<file path="config.mk">
export PLATFORM = asap7
export DESIGN_NAME = switch_bank
export DESIGN_NICKNAME = d
export VERILOG_FILES = /design/src/rtl/switch_bank_pkg.sv /design/src/rtl/switch_lane.sv /design/src/rtl/switch_bank.sv
export SDC_FILE = /design/constraint.sdc
export NUM_CORES = 1
export LEC_CHECK = 0
export CORE_ASPECT_RATIO = 0.6
export CORE_MARGIN = 1
export CORE_UTILIZATION = 46
export CORNER = WC
export CTS_BUF_LIST = BUFx4_ASAP7_75t_R BUFx8_ASAP7_75t_R
export DETAILED_ROUTE_END_ITERATION = 7
export DONT_BUFFER_PORTS = 1
export HOLD_SLACK_MARGIN = 2.0
export MAX_ROUTING_LAYER = M5
export PLACE_DENSITY = 0.64
export RECOVER_POWER = 25
export SLEW_MARGIN = 20
export SYNTH_ARGS = -nofsm -noshare
export SYNTH_HDL_FRONTEND = slang
export SYNTH_SLANG_ARGS = --single-unit
</file>
<file path="constraint.sdc">
# times in ps, capacitances in fF
create_clock -name clk -period 315 [get_ports clk]
set_clock_uncertainty 10 [all_clocks]
set_input_delay 94.5 -clock clk [delete_from_list [all_inputs] [get_ports clk]]
set_output_delay 94.5 -clock clk [all_outputs]
set_load 0.5 [all_outputs]
</file>
<file path="src/rtl/switch_bank_pkg.sv">
// Shared definitions for the switch bank: lane mode encoding, the per-lane
// control token that travels with each data word, and parameter defaults
// with their legal ranges.
package switch_bank_pkg;

  // Parameter defaults and legal ranges
  localparam int SW_WIDTH_DEF    = 8;
  localparam int SW_WIDTH_MIN    = 1;
  localparam int SW_WIDTH_MAX    = 32;
  localparam int SW_CHANNELS_DEF = 4;
  localparam int SW_CHANNELS_MIN = 1;
  localparam int SW_CHANNELS_MAX = 16;
  localparam int SW_LATENCY_DEF  = 2;
  localparam int SW_LATENCY_MIN  = 1;
  localparam int SW_LATENCY_MAX  = 4;
  localparam int SW_CNT_W_DEF    = 8;

  // What a disabled lane does to its output
  typedef enum logic {
    SW_MODE_ZERO = 1'b0,
    SW_MODE_HOLD = 1'b1
  } sw_mode_e;

  // Control half of a lane token; the data word rides alongside it
  typedef struct packed {
    logic     en;
    sw_mode_e mode;
  } sw_token_t;

  localparam sw_token_t SW_TOKEN_RST = '{en: 1'b0, mode: SW_MODE_ZERO};

endpackage

</file>
<file path="src/rtl/switch_lane.sv">
// One switch lane: LATENCY-1 token capture stages followed by the output
// register. With SWITCH_BANK_PASSCNT_EN defined, a saturating counter
// tallies enabled tokens that reach the output.
module switch_lane
  import switch_bank_pkg::*;
#(
  parameter int WIDTH   = SW_WIDTH_DEF,
  parameter int LATENCY = SW_LATENCY_DEF
`ifdef SWITCH_BANK_PASSCNT_EN
  , parameter int CNT_W = SW_CNT_W_DEF
`endif
) (
  input  logic             clk,
  input  logic             rst,
  input  logic             en,
  input  logic [WIDTH-1:0] data_in,
  input  logic             mode,
  input  logic             stall,
`ifdef SWITCH_BANK_PASSCNT_EN
  input  logic             cnt_clr,
  output logic [CNT_W-1:0] pass_cnt,
`endif
  output logic [WIDTH-1:0] data_out,
  output logic             valid_out
);

  // Token and data presented to the output register
  sw_token_t        tok_o;
  logic [WIDTH-1:0] data_o;

  if (LATENCY == 1) begin : g_direct
    // Output register samples the input token directly
    assign tok_o  = '{en: en, mode: sw_mode_e'(mode)};
    assign data_o = data_in;
  end else begin : g_stages
    sw_token_t        tok_p  [LATENCY-1];
    logic [WIDTH-1:0] data_p [LATENCY-1];

    // Capture stages p0..pN: shift tokens forward unless stalled
    always_ff @(posedge clk) begin
      if (rst) begin
        for (int i = 0; i < LATENCY-1; i++) begin
          tok_p[i]  <= SW_TOKEN_RST;
          data_p[i] <= '0;
        end
      end else if (!stall) begin
        tok_p[0]  <= '{en: en, mode: sw_mode_e'(mode)};
        data_p[0] <= data_in;
        for (int i = 1; i < LATENCY-1; i++) begin
          tok_p[i]  <= tok_p[i-1];
          data_p[i] <= data_p[i-1];
        end
      end
    end

    assign tok_o  = tok_p[LATENCY-2];
    assign data_o = data_p[LATENCY-2];
  end

  // Output stage: pass, zero, or hold depending on the arriving token
  always_ff @(posedge clk) begin
    if (rst) begin
      data_out  <= '0;
      valid_out <= 1'b0;
    end else if (!stall) begin
      if (tok_o.en) begin
        data_out  <= data_o;
        valid_out <= 1'b1;
      end else if (tok_o.mode == SW_MODE_ZERO) begin
        data_out  <= '0;
        valid_out <= 1'b0;
      end
    end
  end

`ifdef SWITCH_BANK_PASSCNT_EN
  // Increment that sticks at the all-ones value
  function automatic logic [CNT_W-1:0] sat_inc(input logic [CNT_W-1:0] c);
    return (c == {CNT_W{1'b1}}) ? c : c + 1'b1;
  endfunction

  // Pass counter: clear wins over increment and is not blocked by stall
  always_ff @(posedge clk) begin
    if (rst || cnt_clr) begin
      pass_cnt <= '0;
    end else if (!stall && tok_o.en) begin
      pass_cnt <= sat_inc(pass_cnt);
    end
  end
`endif

endmodule

</file>
<file path="src/rtl/switch_bank.sv">
// Bank of CHANNELS independent switch lanes sharing mode and stall.
// Optional feature macro: SWITCH_BANK_PASSCNT_EN adds cnt_clr/pass_cnt
// with one saturating pass counter per lane.
module switch_bank
  import switch_bank_pkg::*;
#(
  parameter int WIDTH    = SW_WIDTH_DEF,
  parameter int CHANNELS = SW_CHANNELS_DEF,
  parameter int LATENCY  = SW_LATENCY_DEF,
  parameter int CNT_W    = SW_CNT_W_DEF
) (
  input  logic                      clk,
  input  logic                      rst,
  input  logic [CHANNELS-1:0]       en,
  input  logic [CHANNELS*WIDTH-1:0] data_in,
  input  logic                      mode,
  input  logic                      stall,
`ifdef SWITCH_BANK_PASSCNT_EN
  input  logic                      cnt_clr,
  output logic [CHANNELS*CNT_W-1:0] pass_cnt,
`endif
  output logic [CHANNELS*WIDTH-1:0] data_out,
  output logic [CHANNELS-1:0]       valid_out
);

  for (genvar i = 0; i < CHANNELS; i++) begin : g_lane
    switch_lane #(
      .WIDTH   (WIDTH),
      .LATENCY (LATENCY)
`ifdef SWITCH_BANK_PASSCNT_EN
      , .CNT_W (CNT_W)
`endif
    ) u_lane (
      .clk       (clk),
      .rst       (rst),
      .en        (en[i]),
      .data_in   (data_in[i*WIDTH +: WIDTH]),
      .mode      (mode),
      .stall     (stall),
`ifdef SWITCH_BANK_PASSCNT_EN
      .cnt_clr   (cnt_clr),
      .pass_cnt  (pass_cnt[i*CNT_W +: CNT_W]),
`endif
      .data_out  (data_out[i*WIDTH +: WIDTH]),
      .valid_out (valid_out[i])
    );
  end

endmodule
</file>
==> key figures, run 1 <==
Worst setup path
  – Crit path launch type: flip-flop
  – Crit path DAT: 194 ps
  – CP required: 211 ps
  – Largest stage delay on the critical path: 80 ps
  – CP max FO: 2
  – CP Capture Type: primary output
  – Critical path buffers and inverters: 1
  – Cell family with most CP delay: flip-flops
  – CP Cell Sequence: INVx1
  – Crit path max-delay cell type: DFFHQNx1
  – Crit Path Class: flip-flop to primary output

Place
  – Placed Cells incl. Taps: 325
  – Post-DP Area: 40.78 um^2
  – Gpl congestion: 0.5598
  – Port buffer count: 0
  – HPWL reported at the end of detailed placement: 497.1 um

Cells and area
  – Fillers: 490
  – Layout area overhead: -8.908%
  – Register area: 21.29 um^2
  – Design Area, Final: 42.34 um^2
  – Final Net Count: 320
  – Footprint of the multi-input gates: 15.66 um^2
  – Non-Filler Instances: 340
  – ANT cells: 0
  – Share of layout cells above drive strength 1: 0.2430

Synth
  – Syn_nets: 399
  – Synth area leaders: DFFHQNx1 (46%), OA211x2 (9.3%), AO32x1 (8.0%), BUFx3 (7.9%), BUFx2 (7.5%)
  – Mapped Area: 46.48 um^2
  – Async SR Flop Fraction: 0
  – Most frequent cell after synthesis: DFFHQNx1
  – #FFs+latches synth: 73
  – Share of the synthesized area in the top cell type: 0.4580
  – Synth area leader: DFFHQNx1
  – Dominant synthesized flop cell: DFFHQNx1
  – Mean Syn Cell Area: 0.1295 um^2
  – Post-Syn Instances: 359
  – Warnings from Yosys: 1
  – Sequential-to-total area share from yosys stat: 0.4580
  – Top cells by count, synth: DFFHQNx1 (73), BUFx2 (48), BUFx3 (42)
  – Library cells used by synthesis: 14

Floorplan
  – Row count: 28
  – Die height: 9.786 um
  – Die width: 14.98 um
  – Io pins: 76
  – Die area: 146.6 um^2
  – Initial Util: 0.4764
  – Placeable Area: 97.57 um^2

GRT
  – GRT Util Overall: 0.08199
  – Vias in the first global route: 2202
  – Remaining Overflow, GRT: 0
  – Global-route wire length before repair: 1.137 mm
  – Pin count of the biggest net entering global routing: 87

Drt
  – DR iter-0 viols: 90
  – Drt total wl: 740 um
  – Routed Antenna Nets: 0
  – Routed WL per cell: 2.176 um
  – Average vias per placed instance: 7.256
  – Via count of the routed design: 2467
  – Post-detailed-route DRC marker count: 0
  – Pre-antenna DRT Iters: 4

Run
  – Max cap viols: 0

Clocking
  – Cts repair resizes: 0
  – Root Driver: BUFx4
  – Longest Clk Path Bufs: 2
  – Post-CTS Setup Bufs: 0
  – H-tree levels: 3
  – Clock latency at the later pin of the worst-skew pair: 90 ps
  – Clk slew on worst S/H paths: 34 ps
  – Cts bufs inserted: 9
  – Clk sink count: 73
  – Hold-fix buffers, CTS: 0
  – CTS tree: done

Timing
  – RSZ-0062 raised after global routing: false
  – Hold slack: 8.607 ps
  – Final TNS setup: 0 ps
  – Worst slew margin: 0.7139
  – Fmax achieved: 3352 MHz
  – Final hold violation count: 0
  – Setup violators final: 0
  – Fin crit share: 0.9469
  – Worst Max-Slew Pin Slew: 91.56 ps
  – Period minus WS final: 298.3 ps
  – Pins over their slew limit: 0

Power and ir drop
  – Worst vdd ir: 2210 uV
  – Overall power: 395.9 uW
  – Pwr dens: 9352 nW/um^2
  – Static Leak: 445.6 nW

Hold path
  – Hold Path Class: primary input to flip-flop

Outcome
  – Status: completed
stage by stage:
stage	worst slack, ps	util
final	16.71	0.4340
after global placement	39.12	0.4180
after global routing	3.836	0.4340
after CTS	11.53	0.4340
after floorplan	12.82	-
after detailed placement	36.04	0.4180
cells by family (layout without fill, tap and decap cells):
| family | count (synthesis) | after routing | share of synthesized area |
|---|---|---|---|
| AO/OA/AOI/OAI | 81 | 81 | 0.1995 |
| buffers and inverters | 132 | 57 | 0.2051 |
| flip-flops | 73 | 73 | 0.4580 |
| AND/OR/NAND/NOR | 73 | 73 | 0.1374 |
power by group:
| part | switching [mW] | total, mW | internal [mW] |
|---|---|---|---|
| clock | 0.0701 | 0.134 | 0.0635 |
| combinational | 0.0126 | 0.0289 | 0.0161 |
| sequential | 0.00693 | 0.233 | 0.226 |
final cells by class:
type | instances | area share
clock inverter | 3 | 0.004477
clock buffer | 12 | 0.03237
sequential | 73 | 0.5028
inverter | 38 | 0.03994
multi-input combinational | 154 | 0.3698
timing repair buffer | 4 | 0.01205
tap | 56 | 0.03857
cell usage in the layout (no fill, tap or decap), drive strengths merged:
cell type and count:
DFFHQN 73, NOR2 36, AO21 4, AO32 32
INV 41, BUF 16, OA21 8, OA211 37
NAND2 37
worst paths after layout:
kind / endpoint / start / cells after the start / slack (ps)
worst max-delay path: data_out[8] / g_lane[1].u_lane.data_out[0]$_SDFFE_PP0P_ / 1 / 17
worst min-delay path: g_lane[1].u_lane.data_out[1]$_SDFFE_PP0P_ / rst / 2 / 9
worst max register to register: g_lane[1].u_lane.data_out[2]$_SDFFE_PP0P_ / g_lane[2].u_lane.g_stages.tok_p[0][0]$_SDFFCE_PN0P_ / 3 / 31
worst min register to register: g_lane[2].u_lane.data_out[5]$_SDFFE_PP0P_ / g_lane[2].u_lane.data_out[5]$_SDFFE_PP0P_ / 2 / 93
sequential cells by signal (all words and copies together) (netlist names):
signal	count
g_lane.u_lane.valid_out	4
g_lane.u_lane.data_out	32
g_lane.u_lane.g_stages.data_p	32
g_lane.u_lane.g_stages.tok_p	5
metal layers:
layer / track usage / wire, um / share of wire / up-vias
M7: - / 0 / 0 / -
M6: - / 0 / 0 / 0
M5: 0.02946 / 48 / 0.065 / 0
M4: 0.04869 / 96 / 0.13 / 49
M3: 0.09129 / 277 / 0.37 / 140
M2: 0.1474 / 318 / 0.43 / 1307
M1: - / - / - / 971
Note: power is estimated with default switching activity, not from simulation.
==> run 2: changes to the inputs <==
PLACE_DENSITY = 0.62   (was 0.64)
==> run 2 against run 1 <==
- largest power group unchanged
- critical endpoint is now data_out[3]
- sequential cell count stayed put
- critical path depth stayed put
- cell count is 0.29% higher
- worst setup slack better by 0.87 ps
- register-to-register slack better by 2 ps
- non-clock buffer count stayed put
- worst hold slack worse by 0.37 ps
- count of clock-buffer cells in the layout stayed put
- highest routed layer unchanged
- die area stayed put
- cell area is 0.45% higher
- global-route usage is 0.065 points higher
==> key figures, run 2 (synthesized netlist as in run 1, its figures left out) <==
Outcome
  – Status: completed

Drt
  – Via count of the routed design: 2471 (+0.16%)
  – Routed WL per cell: 2.202 um (+1.2%)
  – Post-detailed-route DRC marker count: 0 (unchanged)
  – Routed Antenna Nets: 0 (unchanged)
  – Pre-antenna DRT Iters: 4 (unchanged)
  – Average vias per placed instance: 7.246 (-0.13%)
  – Drt total wl: 751 um (+1.5%)
  – DR iter-0 viols: 105 (+17%)

Clocking
  – Cts repair resizes: 0 (unchanged)
  – Longest Clk Path Bufs: 2 (unchanged)
  – Clk sink count: 73 (unchanged)
  – Root Driver: BUFx4
  – Cts bufs inserted: 9 (unchanged)
  – Clock latency at the later pin of the worst-skew pair: 90 ps (about the same)
  – CTS tree: done
  – Clk slew on worst S/H paths: 35 ps (about the same)
  – H-tree levels: 3 (unchanged)

Worst setup path
  – Worst reg-to-reg path cell count: 3 (unchanged)
  – Reg-to-Reg Start: g_lane[2].u_lane.g_stages.tok_p[0][0]$_SDFFCE_PN0P_
  – CP required: 211 ps (about the same)
  – CP max FO: 2 (unchanged)
  – Crit path launch type: flip-flop
  – Cell family with most CP delay: flip-flops
  – Largest stage delay on the critical path: 78 ps (-2 ps)
  – Crit path max-delay cell type: DFFHQNx1
  – Levels on crit path: 1 (unchanged)
  – Critical path buffers and inverters: 1 (unchanged)
  – CP Cell Sequence: INVx1
  – Crit path DAT: 193 ps (about the same)
  – Crit Path Class: flip-flop to primary output
  – CP Launch Point: g_lane[0].u_lane.data_out[3]$_SDFFE_PP0P_
  – CP Capture Type: primary output

Floorplan
  – Die height: 9.786 um (unchanged)
  – Io pins: 76 (unchanged)
  – Die width: 14.98 um (unchanged)
  – Initial Util: 0.4764 (unchanged)
  – Row count: 28 (unchanged)
  – Placeable Area: 97.57 um^2 (unchanged)
  – Die area: 146.6 um^2 (unchanged)

Timing
  – Worst slew margin: 0.7061 (-0.007787)
  – Fin crit share: 0.9442 (-0.002754)
  – Worst Max-Slew Pin Slew: 94.06 ps (+2.492 ps)
  – Fmax achieved: 3362 MHz (+0.29%)
  – Final TNS setup: 0 ps (unchanged)
  – Setup violators final: 0 (unchanged)
  – Final hold violation count: 0 (unchanged)
  – Post-route setup slack: 17.58 ps (+0.8675 ps)
  – Period minus WS final: 297.4 ps (-0.8675 ps)
  – RSZ-0062 raised after global routing: false
  – Pins over their slew limit: 0 (unchanged)

Power and ir drop
  – Static Leak: 449.4 nW (+0.85%)
  – Pwr dens: 9529 nW/um^2 (+1.9%)
  – Worst vdd ir: 2243 uV (+1.5%)

Cells and area
  – Share of layout cells above drive strength 1: 0.2456 (+0.002656)
  – Fillers: 491 (+0.20%)
  – Footprint of the multi-input gates: 15.66 um^2 (unchanged)
  – Layout area overhead: -8.500%
  – Commonest cells after routing, fill and taps aside: DFFHQNx1 (73), INVx1 (37), NAND2x1 (37), OA211x2 (37), NOR2x1 (36)
  – ANT cells: 0 (unchanged)
  – Final Net Count: 320 (unchanged)
  – Largest regs: g_lane.u_lane.data_out: 32 flops, g_lane.u_lane.g_stages.data_p: 32 flops, g_lane.u_lane.g_stages.tok_p: 5 flops
  – Register area: 21.29 um^2 (unchanged)
  – Leading cell type in the layout, fill and taps excluded: DFFHQNx1

Place
  – Pre-CTS WS: 32.50 ps (-3.546 ps)
  – Port buffer count: 0 (unchanged)
  – Gpl congestion: 0.5583 (-0.27%)
  – HPWL reported at the end of detailed placement: 490.9 um (-1.2%)

Run
  – Max cap viols: 0 (unchanged)

GRT
  – Global-route wire length before repair: 1.162 mm (+2.2%)
  – Remaining Overflow, GRT: 0 (unchanged)
  – Vias in the first global route: 2287 (+3.9%)
  – Pin count of the biggest net entering global routing: 87 (unchanged)
  – GRT Util Overall: 0.08264 (+0.0006524)

Hold path
  – Hold Path Class: primary input to flip-flop
  – Worst hold stages: 2 (unchanged)
  – Hold Startpoint: rst
run 2: area by class of cell:
type                            count  area share
Sequential cell                    73      0.5005
Multi-Input combinational cell    154      0.3682
Inverter                           38     0.03977
Tap cell                           56     0.03840
Clock buffer                       12     0.03394
Timing Repair Buffer                4     0.01200
Clock inverter                      4    0.007199
run 2: worst paths after layout:
path	to	slack [ps]
max	data_out[3]	18
min reg2reg	g_lane[0].u_lane.data_out[4]$_SDFFE_PP0P_	92
max reg2reg	g_lane[1].u_lane.data_out[4]$_SDFFE_PP0P_	33
min	g_lane[1].u_lane.data_out[1]$_SDFFE_PP0P_	8
run 2: through the flow:
stage          cells  instance area (um^2)  total power, mW    util  hold slack [ps]
6_report         341                 42.53           0.4053  0.4359            8.236
5_1_grt          341                 42.53           0.4176  0.4359            2.286
4_1_cts          340                 42.46           0.4091  0.4351            4.111
3_5_place_dp     324                 40.71           0.2704  0.4172            93.23
3_3_place_gp     324                 40.71           0.2703  0.4172            92.63
2_1_floorplan    359                 46.48           0.2865       -            111.2
run 2: per-layer routing:
metal  global-route usage  wire length [um]  vias to the layer above
M1                      -                 -                      972
M2                 0.1477               331                     1298
M3                0.09652               273                      150
M4                0.04896               103                       51
M5                0.02465                42                        0
M6                      -                 0                        0
M7                      -                 0                        -
run 2: what timing repair did:
item                      in CTS  in global routing
hold buffers                   0                  1
hold endpoints to repair       0                  2
setup buffers                  0                  0
run 2: where the power goes:
part | internal, mW | total (mW) | switching [mW]
sequential | 0.226 | 0.233 | 0.00692
clock | 0.0693 | 0.143 | 0.0735
combinational | 0.0161 | 0.0291 | 0.0128
==> run 3: changes to the inputs <==
REMOVE_ABC_BUFFERS = 1   (was default)
==> run 3 against run 2 <==
- sequential cell count did not move
- non-clock buffer count is 1 lower
- die area unchanged
- first-iteration DRC count down 17%
- worst setup slack better by 0.17 ps
- critical path depth is the same
- sequential power hardly changed
- clock power down 7%
- largest cell class unchanged
- largest power group unchanged
==> key figures, run 3 (synthesized netlist as in run 1, its figures left out) <==
Outcome
  – Status: completed

Drt
  – Post-detailed-route DRC marker count: 0 (unchanged)
  – Average vias per placed instance: 7.076 (-2.3%)
  – Routed WL per cell: 2.135 um (-3.0%)
  – Routed Antenna Nets: 0 (unchanged)
  – Via count of the routed design: 2406 (-2.6%)
  – DR iter-0 viols: 87 (-17%)
  – Drt total wl: 726 um (-3.3%)
  – Pre-antenna DRT Iters: 4 (unchanged)

GRT
  – Pin count of the biggest net entering global routing: 87 (unchanged)
  – Vias in the first global route: 2238 (-2.1%)
  – GRT Util Overall: 0.08038 (-0.002260)
  – Global-route wire length before repair: 1.119 mm (-3.7%)
  – Remaining Overflow, GRT: 0 (unchanged)

Clocking
  – Post-CTS Setup Bufs: 0 (unchanged)
  – Clk slew on worst S/H paths: 33 ps (about the same)
  – Root Driver: BUFx4
  – Clk sink count: 73 (unchanged)
  – H-tree levels: 3 (unchanged)
  – Longest Clk Path Bufs: 2 (unchanged)
  – CTS tree: done
  – Clock latency at the later pin of the worst-skew pair: 90 ps (about the same)
  – Cts bufs inserted: 9 (unchanged)

Hold path
  – Hold Path Class: primary input to flip-flop

Timing
  – Pins over their slew limit: 0 (unchanged)
  – Worst slew margin: 0.6965 (-0.009546)
  – Fin crit share: 0.9436 (about the same)
  – Fmax achieved: 3364 MHz (about the same)
  – Post-route setup slack: 17.76 ps (+0.1739 ps)
  – Period minus WS final: 297.2 ps (-0.1739 ps)
  – Hold slack: 9.040 ps (+0.8041 ps)
  – RSZ-0062 raised after global routing: false
  – Setup violators final: 0 (unchanged)
  – Final hold violation count: 0 (unchanged)
  – Worst Max-Slew Pin Slew: 97.11 ps (+3.055 ps)
  – Final TNS setup: 0 ps (unchanged)

Place
  – Port buffer count: 0 (unchanged)
  – Pre-CTS WS: 34.89 ps (+2.400 ps)
  – Post-DP Area: 40.53 um^2 (-0.43%)
  – Gpl congestion: 0.5525 (-1.0%)
  – HPWL reported at the end of detailed placement: 471 um (-4.1%)

Power and ir drop
  – Pwr dens: 9356 nW/um^2 (-1.8%)
  – Clock network power share: 0.337 (-0.016)
  – Internal power: 306.0 uW (-1.8%)
  – NetSw: 88.32 uW (-5.3%)
  – Switch share: 0.2237 (-0.006303)
  – Static Leak: 442.1 nW (-1.6%)
  – Part of the power in registers: 0.591 (+0.015)
  – Worst vdd ir: 2236 uV (-0.31%)
  – Gate power share: 0.072 (about the same)

Worst setup path
  – CP Cell Sequence: INVx1
  – CP required: 211 ps (about the same)
  – Crit path max-delay cell type: DFFHQNx1
  – Largest stage delay on the critical path: 79 ps (about the same)
  – Cell family with most CP delay: flip-flops
  – CP Capture Type: primary output
  – Crit path DAT: 193 ps (about the same)
  – Crit path launch type: flip-flop
  – Critical path buffers and inverters: 1 (unchanged)
  – Crit Path Class: flip-flop to primary output
  – CP max FO: 2 (unchanged)

Cells and area
  – ANT cells: 0 (unchanged)
  – Final Net Count: 319 (-0.31%)
  – Layout area overhead: -9.222%
  – Share of layout cells above drive strength 1: 0.2430 (-0.002656)
  – Fillers: 498 (+1.4%)
  – Register area: 21.29 um^2 (unchanged)
  – Design Area, Final: 42.19 um^2 (-0.79%)
  – Footprint of the multi-input gates: 15.66 um^2 (unchanged)
  – Commonest cells after routing, fill and taps aside: DFFHQNx1 (73), INVx1 (37), NAND2x1 (37), OA211x2 (37), NOR2x1 (36)
  – Largest regs: g_lane.u_lane.data_out: 32 flops, g_lane.u_lane.g_stages.data_p: 32 flops, g_lane.u_lane.g_stages.tok_p: 5 flops
  – Leading cell type in the layout, fill and taps excluded: DFFHQNx1

Floorplan
  – Initial Util: 0.4764 (unchanged)
  – Die area: 146.6 um^2 (unchanged)
  – Row count: 28 (unchanged)
  – Placeable Area: 97.57 um^2 (unchanged)
  – Io pins: 76 (unchanged)
  – Die width: 14.98 um (unchanged)
  – Die height: 9.786 um (unchanged)

Run
  – Max cap viols: 0 (unchanged)
==> run 3: cell types whose count changed in the layout (fill, tap and decap cells not counted) <==
cell and delta:
BUFx4 +3, BUFx6f -2, BUFx8 -2, INVx4 -2, BUFx5 +1, INVx2 +1
==> run 3: power by group through the flow <==
stage | clock (mW) | combinational (mW) | sequential, mW
floorplan | 0 | 0.0248 | 0.241
global placement | 0 | 0.0282 | 0.241
detailed placement | 0 | 0.0284 | 0.241
CTS | 0.136 | 0.0286 | 0.233
global route | 0.143 | 0.0303 | 0.234
finish | 0.133 | 0.0285 | 0.233
==> run 3: final cells by class <==
class	count	share of cell area
Clock buffer	13	0.03317
Clock inverter	3	0.004492
Inverter	38	0.04008
Multi-Input combinational cell	154	0.3711
Sequential cell	73	0.5045
Tap cell	56	0.03870
Timing Repair Buffer	3	0.007947
==> run 3: worst paths after layout <==
check / start / end / slack [ps] / cells past startpoint
min reg2reg: g_lane[2].u_lane.data_out[0]$_SDFFE_PP0P_ / g_lane[2].u_lane.data_out[0]$_SDFFE_PP0P_ / 92 / 2
max: g_lane[0].u_lane.data_out[1]$_SDFFE_PP0P_ / data_out[1] / 18 / 1
min: rst / g_lane[3].u_lane.data_out[1]$_SDFFE_PP0P_ / 9 / 2
max reg2reg: g_lane[2].u_lane.g_stages.tok_p[0][0]$_SDFFCE_PN0P_ / g_lane[2].u_lane.data_out[5]$_SDFFE_PP0P_ / 30 / 3
==> run 3: routing by layer <==
metal | global-route usage | up-vias | wire length, um
M7 | - | - | 0
M6 | - | 0 | 0
M5 | 0.02436 | 0 | 37
M4 | 0.05163 | 44 | 107
M3 | 0.09611 | 154 | 280
M2 | 0.1370 | 1238 | 301
M1 | - | 970 | -
==> run 3: through the flow <==
stage / total power, mW / util / instances
after global routing: 0.4071 / 0.4325 / 340
after CTS: 0.3983 / 0.4317 / 339
after detailed placement: 0.2697 / 0.4154 / 323
after floorplan: 0.2656 / - / 265
after global placement: 0.2695 / 0.4154 / 323
final: 0.3948 / 0.4325 / 340
==> run 3: what timing repair did <==
item,in CTS,in global routing
gates resized for setup,0,0
endpoints found under the setup margin,0,0
hold buffers,0,1
hold endpoints to repair,0,1
